==> src/rtl/ff_excitation_gen.sv <==
// Excitation generator: derives SR/JK/D/T excitations that move the current state to a
// requested target, applies them to four flop banks, and checks every bank reached it.
module ff_excitation_gen #(
    parameter int WIDTH = 4
) (
    input  logic             clk,
    input  logic             rst,
    input  logic             tgt_valid,
    output logic             tgt_ready,
    input  logic [WIDTH-1:0] tgt_q,
    input  logic [WIDTH-1:0] inj_flip,
    output logic [WIDTH-1:0] s_o,
    output logic [WIDTH-1:0] r_o,
    output logic [WIDTH-1:0] j_o,
    output logic [WIDTH-1:0] k_o,
    output logic [WIDTH-1:0] d_o,
    output logic [WIDTH-1:0] t_o,
    output logic [WIDTH-1:0] q_sr,
    output logic [WIDTH-1:0] q_jk,
    output logic [WIDTH-1:0] q_d,
    output logic [WIDTH-1:0] q_t,
    output logic             done,
    output logic             mismatch,
    output logic [7:0]       xfer_cnt
);

    typedef enum logic [1:0] {
        IDLE  = 2'd0,
        APPLY = 2'd1,
        CHECK = 2'd2
    } state_t;

    state_t           state;
    state_t           state_nxt;
    logic [WIDTH-1:0] tgt_cap;
    logic             accept;
    logic             banks_off;

    assign tgt_ready = (state == IDLE) && !rst;
    assign accept    = tgt_valid && tgt_ready;
    assign banks_off = (q_sr != tgt_cap) || (q_jk != tgt_cap) ||
                       (q_d != tgt_cap) || (q_t != tgt_cap);

    // State register
    always_ff @(posedge clk) begin
        if (rst) begin
            state <= IDLE;
        end else begin
            state <= state_nxt;
        end
    end

    // Next-state logic
    always_comb begin
        state_nxt = state;
        case (state)
            IDLE: begin
                if (accept) begin
                    state_nxt = APPLY;
                end else begin
                    state_nxt = IDLE;
                end
            end
            APPLY:   state_nxt = CHECK;
            CHECK:   state_nxt = IDLE;
            default: state_nxt = IDLE;
        endcase
    end

    // Excitation registers, flop banks, status and transfer counter
    always_ff @(posedge clk) begin
        if (rst) begin
            tgt_cap  <= {WIDTH{1'b0}};
            s_o      <= {WIDTH{1'b0}};
            r_o      <= {WIDTH{1'b0}};
            j_o      <= {WIDTH{1'b0}};
            k_o      <= {WIDTH{1'b0}};
            d_o      <= {WIDTH{1'b0}};
            t_o      <= {WIDTH{1'b0}};
            q_sr     <= {WIDTH{1'b0}};
            q_jk     <= {WIDTH{1'b0}};
            q_d      <= {WIDTH{1'b0}};
            q_t      <= {WIDTH{1'b0}};
            done     <= 1'b0;
            mismatch <= 1'b0;
            xfer_cnt <= 8'd0;
        end else begin
            // Banks follow their excitations every cycle; idle excitations make them hold.
            // S=R=1 is treated as hold here and flagged below.
            q_sr <= (s_o & ~r_o) | (q_sr & ~(r_o & ~s_o));
            q_jk <= (j_o & ~q_jk) | (~k_o & q_jk);
            q_d  <= d_o;
            q_t  <= q_t ^ t_o;

            if (accept) begin
                tgt_cap <= tgt_q;
                s_o     <= ~q_d & tgt_q;
                r_o     <= q_d & ~tgt_q;
                j_o     <= ~q_d & tgt_q;
                k_o     <= q_d & ~tgt_q;
                d_o     <= tgt_q;
                t_o     <= (q_d ^ tgt_q) ^ inj_flip;
            end else begin
                // d_o already equals the value q_d is loading, so holding it keeps d_o == q_d.
                s_o <= {WIDTH{1'b0}};
                r_o <= {WIDTH{1'b0}};
                j_o <= {WIDTH{1'b0}};
                k_o <= {WIDTH{1'b0}};
                t_o <= {WIDTH{1'b0}};
            end

            done <= (state == APPLY);

            if ((state == APPLY) && (xfer_cnt != 8'd255)) begin
                xfer_cnt <= xfer_cnt + 8'd1;
            end else begin
                xfer_cnt <= xfer_cnt;
            end

            if ((|(s_o & r_o)) || ((state == CHECK) && banks_off)) begin
                mismatch <= 1'b1;
            end else begin
                mismatch <= mismatch;
            end
        end
    end

endmodule
==> config.mk <==
export PLATFORM = asap7
export DESIGN_NAME = ff_excitation_gen
export DESIGN_NICKNAME = d
export VERILOG_FILES = /design/src/rtl/ff_excitation_gen.sv
export SDC_FILE = /design/constraint.sdc
export NUM_CORES = 1
export LEC_CHECK = 0
export ABC_CLOCK_PERIOD_IN_PS = 290
export BUFFER_PORTS_ARGS = -buffer_cell BUFx4_ASAP7_75t_R
export CELL_PAD_IN_SITES_DETAIL_PLACEMENT = 0
export CELL_PAD_IN_SITES_GLOBAL_PLACEMENT = 1
export CORE_ASPECT_RATIO = 0.6
export CORE_MARGIN = 1
export CORE_UTILIZATION = 43
export CORNER = BC
export DETAILED_ROUTE_END_ITERATION = 6
export PLACE_DENSITY = 0.91
export SETUP_SLACK_MARGIN = 10.0
export SYNTH_ARGS = -nofsm -noshare
export SYNTH_HDL_FRONTEND = slang
export SYNTH_SLANG_ARGS = --single-unit
==> constraint.sdc <==
# times in ps, capacitances in fF
create_clock -name clk -period 290 [get_ports clk]
set_clock_uncertainty 15 [all_clocks]
set_input_delay 14.5 -clock clk [delete_from_list [all_inputs] [get_ports clk]]
set_output_delay 14.5 -clock clk [all_outputs]
set_load 1 [all_outputs]
==> run_results.csv, run 1 <==
group,metric,value,unit
synth,synth_area,28.0,sq um
detailed_routing,routed_via_density,5.82,
synth,syn_inst,215,
floorplanning,io_pins,62,
power,p_per_area,12700,mW/mm^2
synth,yosys_warnings,1,
power,ir_drop,0.00532,V
grt,grt_pass1_vias,1869,
synth,synth_async_sr_flop_share,0,%
min_path,hp-start,"tgt_q[1]",
timing,tightest_slew,122,ps
timing,period_share,67.4,%
detailed_routing,firstDrtPassIters,3,
clock_tree,root_buffer,"BUFx2",
synth,synth_comb_area_leader,"simple AND/OR/NAND/NOR gates",
clock_tree,cts.sinks,44,
synth,synth_flop_cell,"DFFHQNx1",
timing,hold_viol_final,0,
synth,synth_nets,226,
placement,place_congestion,0.512,
clock_tree,cts_tree,"built",
floorplanning,core-area,61.6,sq um
timing,fin_tns_setup,0,ps
synth,ys_ff_latch,44,
synth,synth_fa_ha_area_share,1.87,%
clock_tree,cts_resized,0,
detailed_routing,drc_errors,0,
synth,synth.avg_cell_area,0.130,sq um
timing,drv_slew,0,
critical_path,critPathRequiredTime,315,ps
detailed_routing,vias,1919,
placement,placed_cells,307,
placement,placement.io_buffers,61,
timing,fin_ws,94.4,ps
detailed_routing,drtIter0Drc,29,
critical_path,start_kind,"flop",
clock_tree,path_clk_slew,27,ps
floorplanning,initial_utilization,45.5,%
finish,nNetsFinal,297,
timing,holdWs,2.70,ps
critical_path,r2r_start,"state[1]",
timing,period_minus_slack,196,ps
synth,ys_seq_area_share,45.8,%
synth,synth_compound_area_share,8.22,%
critical_path,cp-startpoint,"state[1]",
detailed_routing,ant_nets,0,
grt,grt_pass1_wl,839,microns
timing,setup_viol,0,
finish,final_layout_size_suffix_gt1_share,45.5,%
clock_tree,cts_max_level,2,
finish,final_cell_mix,"BUFx4, INVx1, DFFHQNx1",
grt,grt_overflow,0,
outcome,status,"completed",
grt,grt_max_degree,23,
placement,hpwl,401,microns
finish,finalCoreUtilization,59.1,%
critical_path,path_class,"reg2reg",
timing,rsz0062_at_grt,"false",
timing,maxSlewHeadroom,61.9,%
min_path,hp-class,"in2reg",
critical_path,cp.arrival,221,ps
clock_tree,cts_inserted_buffers,5,
synth,synth_cell_types,26,
placement,pre_cts_ws,87.7,ps
detailed_routing,wl_per_cell,1.60,microns
detailed_routing,wirelength,528,microns
finish,layout_commonest_cell,"BUFx4",
critical_path,cp_max_fo,21,
floorplanning,fp-row-count,22,
synth,synth_xor_area_share,8.07,%
grt,gr-usage-all-layers,6.59,%
floorplanning,die-width,12.4,microns
synth,synth-simple-area-share,24.6,%
finish,fin_cells,330,
job,max_cap_viol_count,0,
floorplanning,dieHeight,8.25,microns
clock_tree,cts_max_path_buffers,2,
critical_path,critPathCaptureType,"flop",
finish,antenna_cells,0,
finish,area_growth,29.9,%
clock_tree,worstSkewPairLatency,40,ps
timing,fmax,5110,MHz
power,cellLeakagePower,23.4,nW
floorplanning,fp.dieArea,102,sq um
[synth_stat cells, types with 6 or more instances]
library cell / number / share of area (%)
AND2x2: 15 / 4.7
AND3x1: 15 / 4.7
AO21x1: 12 / 3.7
BUFx2: 12 / 3.1
DFFHQNx1: 44 / 46
INVx1: 49 / 7.7
NOR2x1: 9 / 2.8
NOR3x1: 10 / 5.7
OA211x2: 6 / 2.5
XNOR2x2: 9 / 5.2
[registers in the layout, summed over array words and instances (netlist names)]
name / flops
xfer_cnt: 8
d_o: 4
j_o: 4
k_o: 4
q_d: 4
q_jk: 4
q_sr: 4
q_t: 4
t_o: 4
state: 2
done: 1
mismatch: 1
[power by group]
part	switching (W)	internal, W	total (W)
combinational	0.0000297	0.0000550	0.0000847
sequential	0.0000138	0.000242	0.000256
clock	0.0000701	0.0000511	0.000121
total	0.000114	0.000348	0.000462
[cells by family (layout without fill, tap and decap cells)]
family | after synthesis | after routing
fa+ha+maj | 4 | 4
flops | 44 | 44
simple gates | 68 | 68
xor+xnor | 14 | 14
compound gates | 22 | 22
buf+inv | 63 | 134
[timing repair]
action / in CTS / in global routing
hold buffers: 14 / 2
hold endpoints to repair: 19 / 2
setup buffers: 0 / 0
[through the flow]
step           total power (W)  area (sq um)
2_1_floorplan         0.000317          28.0
3_3_place_gp          0.000345          34.6
5_1_grt               0.000473          36.4
3_5_place_dp          0.000345          34.6
4_1_cts               0.000463          36.2
6_report              0.000462          36.4
[final cells by class]
| cell class | count | area [sq um] |
|---|---|---|
| Fill cell | 326 | 25.2 |
| Sequential cell | 44 | 12.8 |
| Multi-Input combinational cell | 108 | 12.0 |
| Timing Repair Buffer | 78 | 7.48 |
| Inverter | 49 | 2.14 |
| Tap cell | 44 | 1.28 |
| Clock buffer | 7 | 0.671 |
[path summary, 6_finish.rpt]
kind / cells after the start / slack (ps) / end
hold / removal: 4 / 3 / d_o[1]
setup / recovery: 3 / 94 / d_o[1]
setup reg to reg: 3 / 94 / d_o[1]
hold reg to reg: 1 / 28 / xfer_cnt[7]
[layer usage]
layer	GRT usage [%]	vias up	wire length (microns)
M5	2.63	0	22
M4	3.72	33	62
M2	15.8	972	240
M3	10.6	108	203
M7	0	-	0
M1	-	806	-
M6	0	0	0
[worst max-delay path, cell delays in order (launching register included)]
cell      delay (ps)
DFFHQNx1          54
AND4x1            75
NOR3x1            28
AO21x1            20
Note: power is estimated with default switching activity, not from simulation.
==> run 2, diff against run 1 <==
Settings changed: ABC_CLOCK_PERIOD_IN_PS 290 to 180, CORE_UTILIZATION 43 to 40, PLACE_DENSITY 0.91 to 0.86.
Clock period 290 ps to 180 ps, I/O delays scaled along.
==> run 2 against run 1 <==
Compared with the run above:
- power grew 67%
- via count is 4.8% higher
- critical path type unchanged
- register-to-register slack worse by 89 ps
- worst setup slack lost 89 ps
- hold slack lost 1.7 ps
- critical path depth increased by 1
- wire length rose by 2.3%
- largest power group unchanged
- non-clock buffer count grew 19
- cell count up 6.7%
- sequential power rose by 59%
- sequential cell count unchanged
- first-iteration DRC count rose by 130%
==> run_results.csv, run 2 (synthesis results as in run 1) <==
group,metric,value,unit
outcome,status,"completed",
critical_path,start_kind,"flop",
clock_tree,root_buffer,"BUFx4",
detailed_routing,wl_per_cell,1.53,microns
detailed_routing,wirelength,540,microns
finish,finalCoreUtilization,57.2,%
finish,area_growth,36.2,%
critical_path,critical_path.top_delay_family,"simple AND/OR/NAND/NOR gates",
detailed_routing,drtIter0Drc,67,
timing,period_share,96.9,%
timing,setup_viol,0,
floorplanning,dieHeight,8.48,microns
clock_tree,cts_max_level,2,
detailed_routing,ant_nets,0,
placement,placed_cells,322,
critical_path,critPathRequiredTime,197,ps
floorplanning,initial_utilization,42.0,%
power,comb_power_share,20.0,%
finish,final_cell_mix,"BUFx4, INVx1, DFFHQNx1",
clock_tree,cts_max_path_buffers,2,
timing,hold_viol_final,0,
grt,grt_pass1_vias,1928,
timing,fin_tns_setup,0,ps
timing,maxSlewHeadroom,85.4,%
grt,grt_overflow,0,
critical_path,crit_chain,"OR5x1 -> OR4x2 -> OR3x1 -> AOI21x1",
finish,nNetsFinal,316,
power,ir_drop,0.0101,V
finish,fin_cells,352,
placement,place_congestion,0.526,
power,p_int,0.000583,W
floorplanning,fp.dieArea,109,sq um
critical_path,cp_max_fo,4,
critical_path,path_class,"reg2reg",
finish,largest_register,"xfer_cnt",
power,switching_power,0.000188,W
detailed_routing,drc_errors,0,
critical_path,path_buf_inv,0,
finish,layout_commonest_cell,"BUFx4",
job,max_cap_viol_count,0,
floorplanning,die-width,12.8,microns
floorplanning,io_pins,62,
finish,largest_reg_flops,8,
timing,fmax,5740,MHz
clock_tree,cts.sinks,44,
critical_path,critPathCaptureType,"flop",
critical_path,rrSetupSlack,6,ps
grt,gr-usage-all-layers,6.44,%
clock_tree,worstSkewPairLatency,41,ps
critical_path,crit_slowest_cell,"DFFHQNx1",
min_path,hp-class,"in2reg",
timing,holdWs,0.958,ps
finish,final_layout_size_suffix_gt1_share,49.7,%
clock_tree,cts_inserted_buffers,5,
clock_tree,cts_tree,"built",
timing,rsz0062_at_grt,"true",
timing,drv_slew,0,
placement,placement.io_buffers,61,
power,p_clk_share,27.3,%
finish,antenna_cells,0,
clock_tree,path_clk_slew,18,ps
power,p_per_area,20200,mW/mm^2
grt,grt_pass1_wl,878,microns
detailed_routing,firstDrtPassIters,4,
power,power_frac_seq,52.7,%
placement,hpwl,420,microns
clock_tree,cts_setup_buffers,0,
timing,tightest_slew,46.6,ps
floorplanning,fp-row-count,23,
power,switching_share,24.3,%
detailed_routing,routed_via_density,5.72,
critical_path,cp.arrival,191,ps
power,cellLeakagePower,25.5,nW
timing,period_minus_slack,174,ps
detailed_routing,vias,2012,
critical_path,worst_path_largest_cell_delay,40,ps
floorplanning,core-area,66.7,sq um
grt,grt_max_degree,23,
[run 2: metal layers]
metal  vias up  global-route usage (%)  wire (microns)
M1         846                       -               -
M2        1021                    15.1             248
M3         110                    10.5             205
M4          35                    3.55              60
M5           0                    2.71              26
M6           0                       0               0
M7           -                       0               0
[run 2: repair_timing]
item	CTS	global route
hold buffers	22	0
gates resized for setup	0	1
hold endpoints to repair	27	0
setup endpoints to repair	3	8
pin swaps	1	1
[run 2: worst paths after layout]
kind	startpoint	end	cells after the start
worst max register to register	xfer_cnt[4]	xfer_cnt[7]	4
worst min register to register	xfer_cnt[7]	xfer_cnt[7]	1
worst min-delay path	inj_flip[2]	t_o[2]	4
worst max-delay path	xfer_cnt[4]	xfer_cnt[7]	4
[run 2: power groups by stage]
stage          Sequential, W  Combinational [W]  Clock [W]
5_1_grt             0.000407           0.000161   0.000222
6_report            0.000406           0.000154   0.000210
3_3_place_gp        0.000420           0.000145          0
2_1_floorplan       0.000424          0.0000871          0
3_5_place_dp        0.000420           0.000145          0
4_1_cts             0.000406           0.000155   0.000213
[run 2: stage by stage]
| step | power (W) | worst slack [ps] | cell area, sq um |
|---|---|---|---|
| 2_1_floorplan | 0.000511 | -3.01 | 28.1 |
| 3_3_place_gp | 0.000564 | 5.07 | 35.8 |
| 3_5_place_dp | 0.000565 | 3.40 | 35.8 |
| 4_1_cts | 0.000774 | 6.92 | 38.1 |
| 5_1_grt | 0.000790 | 3.12 | 38.2 |
| 6_report | 0.000771 | 5.64 | 38.2 |
[run 2: final cells by class]
class	count	area, sq um
sequential	44	12.9
inverter	49	2.14
fill	343	28.6
timing repair buffer	97	9.05
multi-input combinational	108	12.0
tap	46	1.34
clock buffer	8	0.773
[run 2: worst register-to-register path, delay by kind of cell (launching register included)]
family           cells  stage delay, ps
AO/OA/AOI/OAI        1              10
AND/OR/NAND/NOR      3             101
flip-flops           1              40
==> run 3, diff against run 2 <==
Settings changed: ABC_AREA set to 1, CORE_UTILIZATION 40 to 41, PLACE_DENSITY 0.86 to 0.87, REMOVE_ABC_BUFFERS set to 1.
==> run 3 against run 2 <==
Compared with the run above:
- core utilization up 0.81 points
- first-iteration DRC count fell by 43%
- combinational power increased by 6%
- sequential cell count unchanged
- non-clock buffer count is 10 higher
- largest cell class is now multi-input combinational cells
- synthesized cell count up 15%
- clock-buffer cell count decreased by 1
- critical path depth grew 3
- sequential share of layout area is 2.9 points lower
- sequential power hardly changed
- critical endpoint is now xfer_cnt[3]
==> run_results.csv, run 3 <==
group,metric,value,unit
power,p_per_area,18600,mW/mm^2
timing,hold_viol_final,0,
timing,rsz0062_at_grt,"true",
floorplanning,core-area,71.7,sq um
critical_path,critPathCaptureType,"flop",
finish,largest_reg_flops,8,
outcome,status,"completed",
clock_tree,cts_inserted_buffers,5,
synth,yosys_warnings,1,
finish,final_cell_mix,"BUFx4, INVx1, DFFHQNx1",
synth,synth_flop_cell,"DFFHQNx1",
detailed_routing,routed_via_density,5.85,
finish,area_growth,36.6,%
placement,hpwl,463,microns
grt,grt_pass1_vias,2156,
clock_tree,root_buffer,"BUFx4",
placement,place_congestion,0.516,
clock_tree,cts_tree,"built",
critical_path,path_class,"reg2reg",
timing,fin_ws,4.38,ps
power,power_frac_seq,52.2,%
power,switching_power,0.000202,W
synth,ys_ff_latch,44,
detailed_routing,drc_errors,0,
min_path,hp-class,"in2reg",
synth,synth_top_area_share,42.1,%
power,comb_power_share,21.0,%
timing,fin_tns_setup,0,ps
finish,final_layout_size_suffix_gt1_share,44.4,%
floorplanning,dieHeight,8.67,microns
power,switching_share,26.0,%
floorplanning,die-width,13.1,microns
finish,antenna_cells,0,
grt,gr-usage-all-layers,6.42,%
synth,synth_cell_types,26,
floorplanning,io_pins,62,
timing,tightest_slew,53.5,ps
synth,synth_area_leader_cell,"DFFHQNx1",
timing,drv_slew,0,
detailed_routing,wirelength,591,microns
floorplanning,fp.dieArea,114,sq um
clock_tree,path_clk_slew,18,ps
synth,synth_area,30.4,sq um
synth,ys_seq_area_share,42.1,%
timing,fmax,5690,MHz
critical_path,critPathRequiredTime,198,ps
synth,yosys-top-cells-count,"INVx1, DFFHQNx1, NAND2x1",
finish,nNetsFinal,362,
synth,synthTopCellsByArea,"DFFHQNx1, NAND2x1, INVx1",
power,ir_drop,0.00706,V
critical_path,start_kind,"flop",
floorplanning,initial_utilization,42.4,%
power,cellLeakagePower,27.7,nW
power,power,0.000776,W
synth,syn_inst,248,
placement,placement.io_buffers,61,
grt,grt_max_degree,18,
synth,synth_most_common_cell,"INVx1",
timing,period_share,97.6,%
floorplanning,fp-row-count,24,
clock_tree,worstSkewPairLatency,42,ps
synth,synth.avg_cell_area,0.123,sq um
detailed_routing,ant_nets,0,
placement,pre_cts_ws,3.37,ps
detailed_routing,firstDrtPassIters,3,
critical_path,cp_max_fo,6,
power,p_int,0.000574,W
finish,layout_commonest_cell,"BUFx4",
clock_tree,cts_max_level,2,
clock_tree,cts_max_path_buffers,2,
timing,maxSlewHeadroom,83.3,%
power,p_clk_share,26.9,%
critical_path,cp.arrival,194,ps
detailed_routing,vias,2335,
timing,period_minus_slack,176,ps
job,max_cap_viol_count,0,
grt,grt_overflow,0,
finish,largest_register,"xfer_cnt",
synth,synth_async_sr_flop_share,0,%
detailed_routing,wl_per_cell,1.48,microns
timing,setup_viol,0,
grt,grt_pass1_wl,946,microns
detailed_routing,drtIter0Drc,38,
clock_tree,cts.sinks,44,
## run 3: cell count changes after synthesis, moves of 7 or more
cell / change
AND2x2: -7
AOI21x1: +10
NAND2x1: +28
NOR3x1: -9
OA21x2: +12
OAI21x1: +7
XNOR2x2: -9
## run 3: worst paths after layout
| check | cells past startpoint | from | to | slack (ps) |
|---|---|---|---|---|
| max | 7 | xfer_cnt[3] | xfer_cnt[3] | 4 |
| min | 5 | tgt_q[1] | d_o[1] | 6 |
| max reg2reg | 7 | xfer_cnt[3] | xfer_cnt[3] | 4 |
| min reg2reg | 1 | state[1] | done | 25 |
## run 3: cell type report
cell class	count	area (sq um)
fill	390	30.1
multi-input combinational	138	14.3
sequential	44	12.8
timing repair buffer	107	9.83
inverter	55	2.54
tap	48	1.40
clock buffer	7	0.744
## run 3: repair_timing
action | 4_1_cts | 5_1_grt
hold buffers | 33 | 0
setup buffers | 2 | 3
pin swaps | 0 | 4
gates resized for setup | 0 | 1
hold endpoints to repair | 35 | 0
endpoints found under the setup margin | 7 | 8
## run 3: logic make-up (layout without fill, tap and decap cells)
family / count (synthesis) / count (layout) / share of synthesized area, %
buf+inv: 66 / 169 / 11.2
xor+xnor: 9 / 9 / 4.74
flops: 44 / 44 / 42.1
compound gates: 45 / 45 / 16.2
simple gates: 84 / 84 / 25.7
## run 3: worst max-delay path: stages, from the launching register on
cell and delay [ps]:
DFFHQNx1 42, NOR2x1 20, NAND3x1 24, NOR3x1 16, AOI21x1 12, BUFx6f 17
NAND2x1 9, AOI21x1 9
## run 3: power groups by stage
stage | Sequential (W) | Combinational [W] | Clock (W)
3_3_place_gp | 0.000418 | 0.000145 | 0
3_5_place_dp | 0.000418 | 0.000146 | 0
2_1_floorplan | 0.000417 | 0.0000888 | 0
4_1_cts | 0.000405 | 0.000161 | 0.000210
6_report | 0.000404 | 0.000163 | 0.000208
5_1_grt | 0.000405 | 0.000170 | 0.000221
## run 3: per-stage QoR
| stage | utilization, % | std cells | hold slack (ps) | area, sq um |
|---|---|---|---|---|
| floorplan | - | 237 | -11.3 | 29.6 |
| global placement | 52.8 | 354 | 16.6 | 37.9 |
| detailed placement | 52.8 | 354 | 16.7 | 37.9 |
| CTS | 57.5 | 396 | 6.11 | 41.2 |
| global route | 58.0 | 399 | 6.31 | 41.6 |
| finish | 58.0 | 399 | 6.28 | 41.6 |
## run 3: metal layers
layer | vias up | routed length, microns | global-route usage [%]
M5 | 0 | 26 | 2.16
M1 | 962 | - | -
M2 | 1227 | 258 | 14.9
M3 | 108 | 260 | 11.6
M6 | 0 | 0 | 0
M4 | 38 | 45 | 2.76
M7 | - | 0 | 0
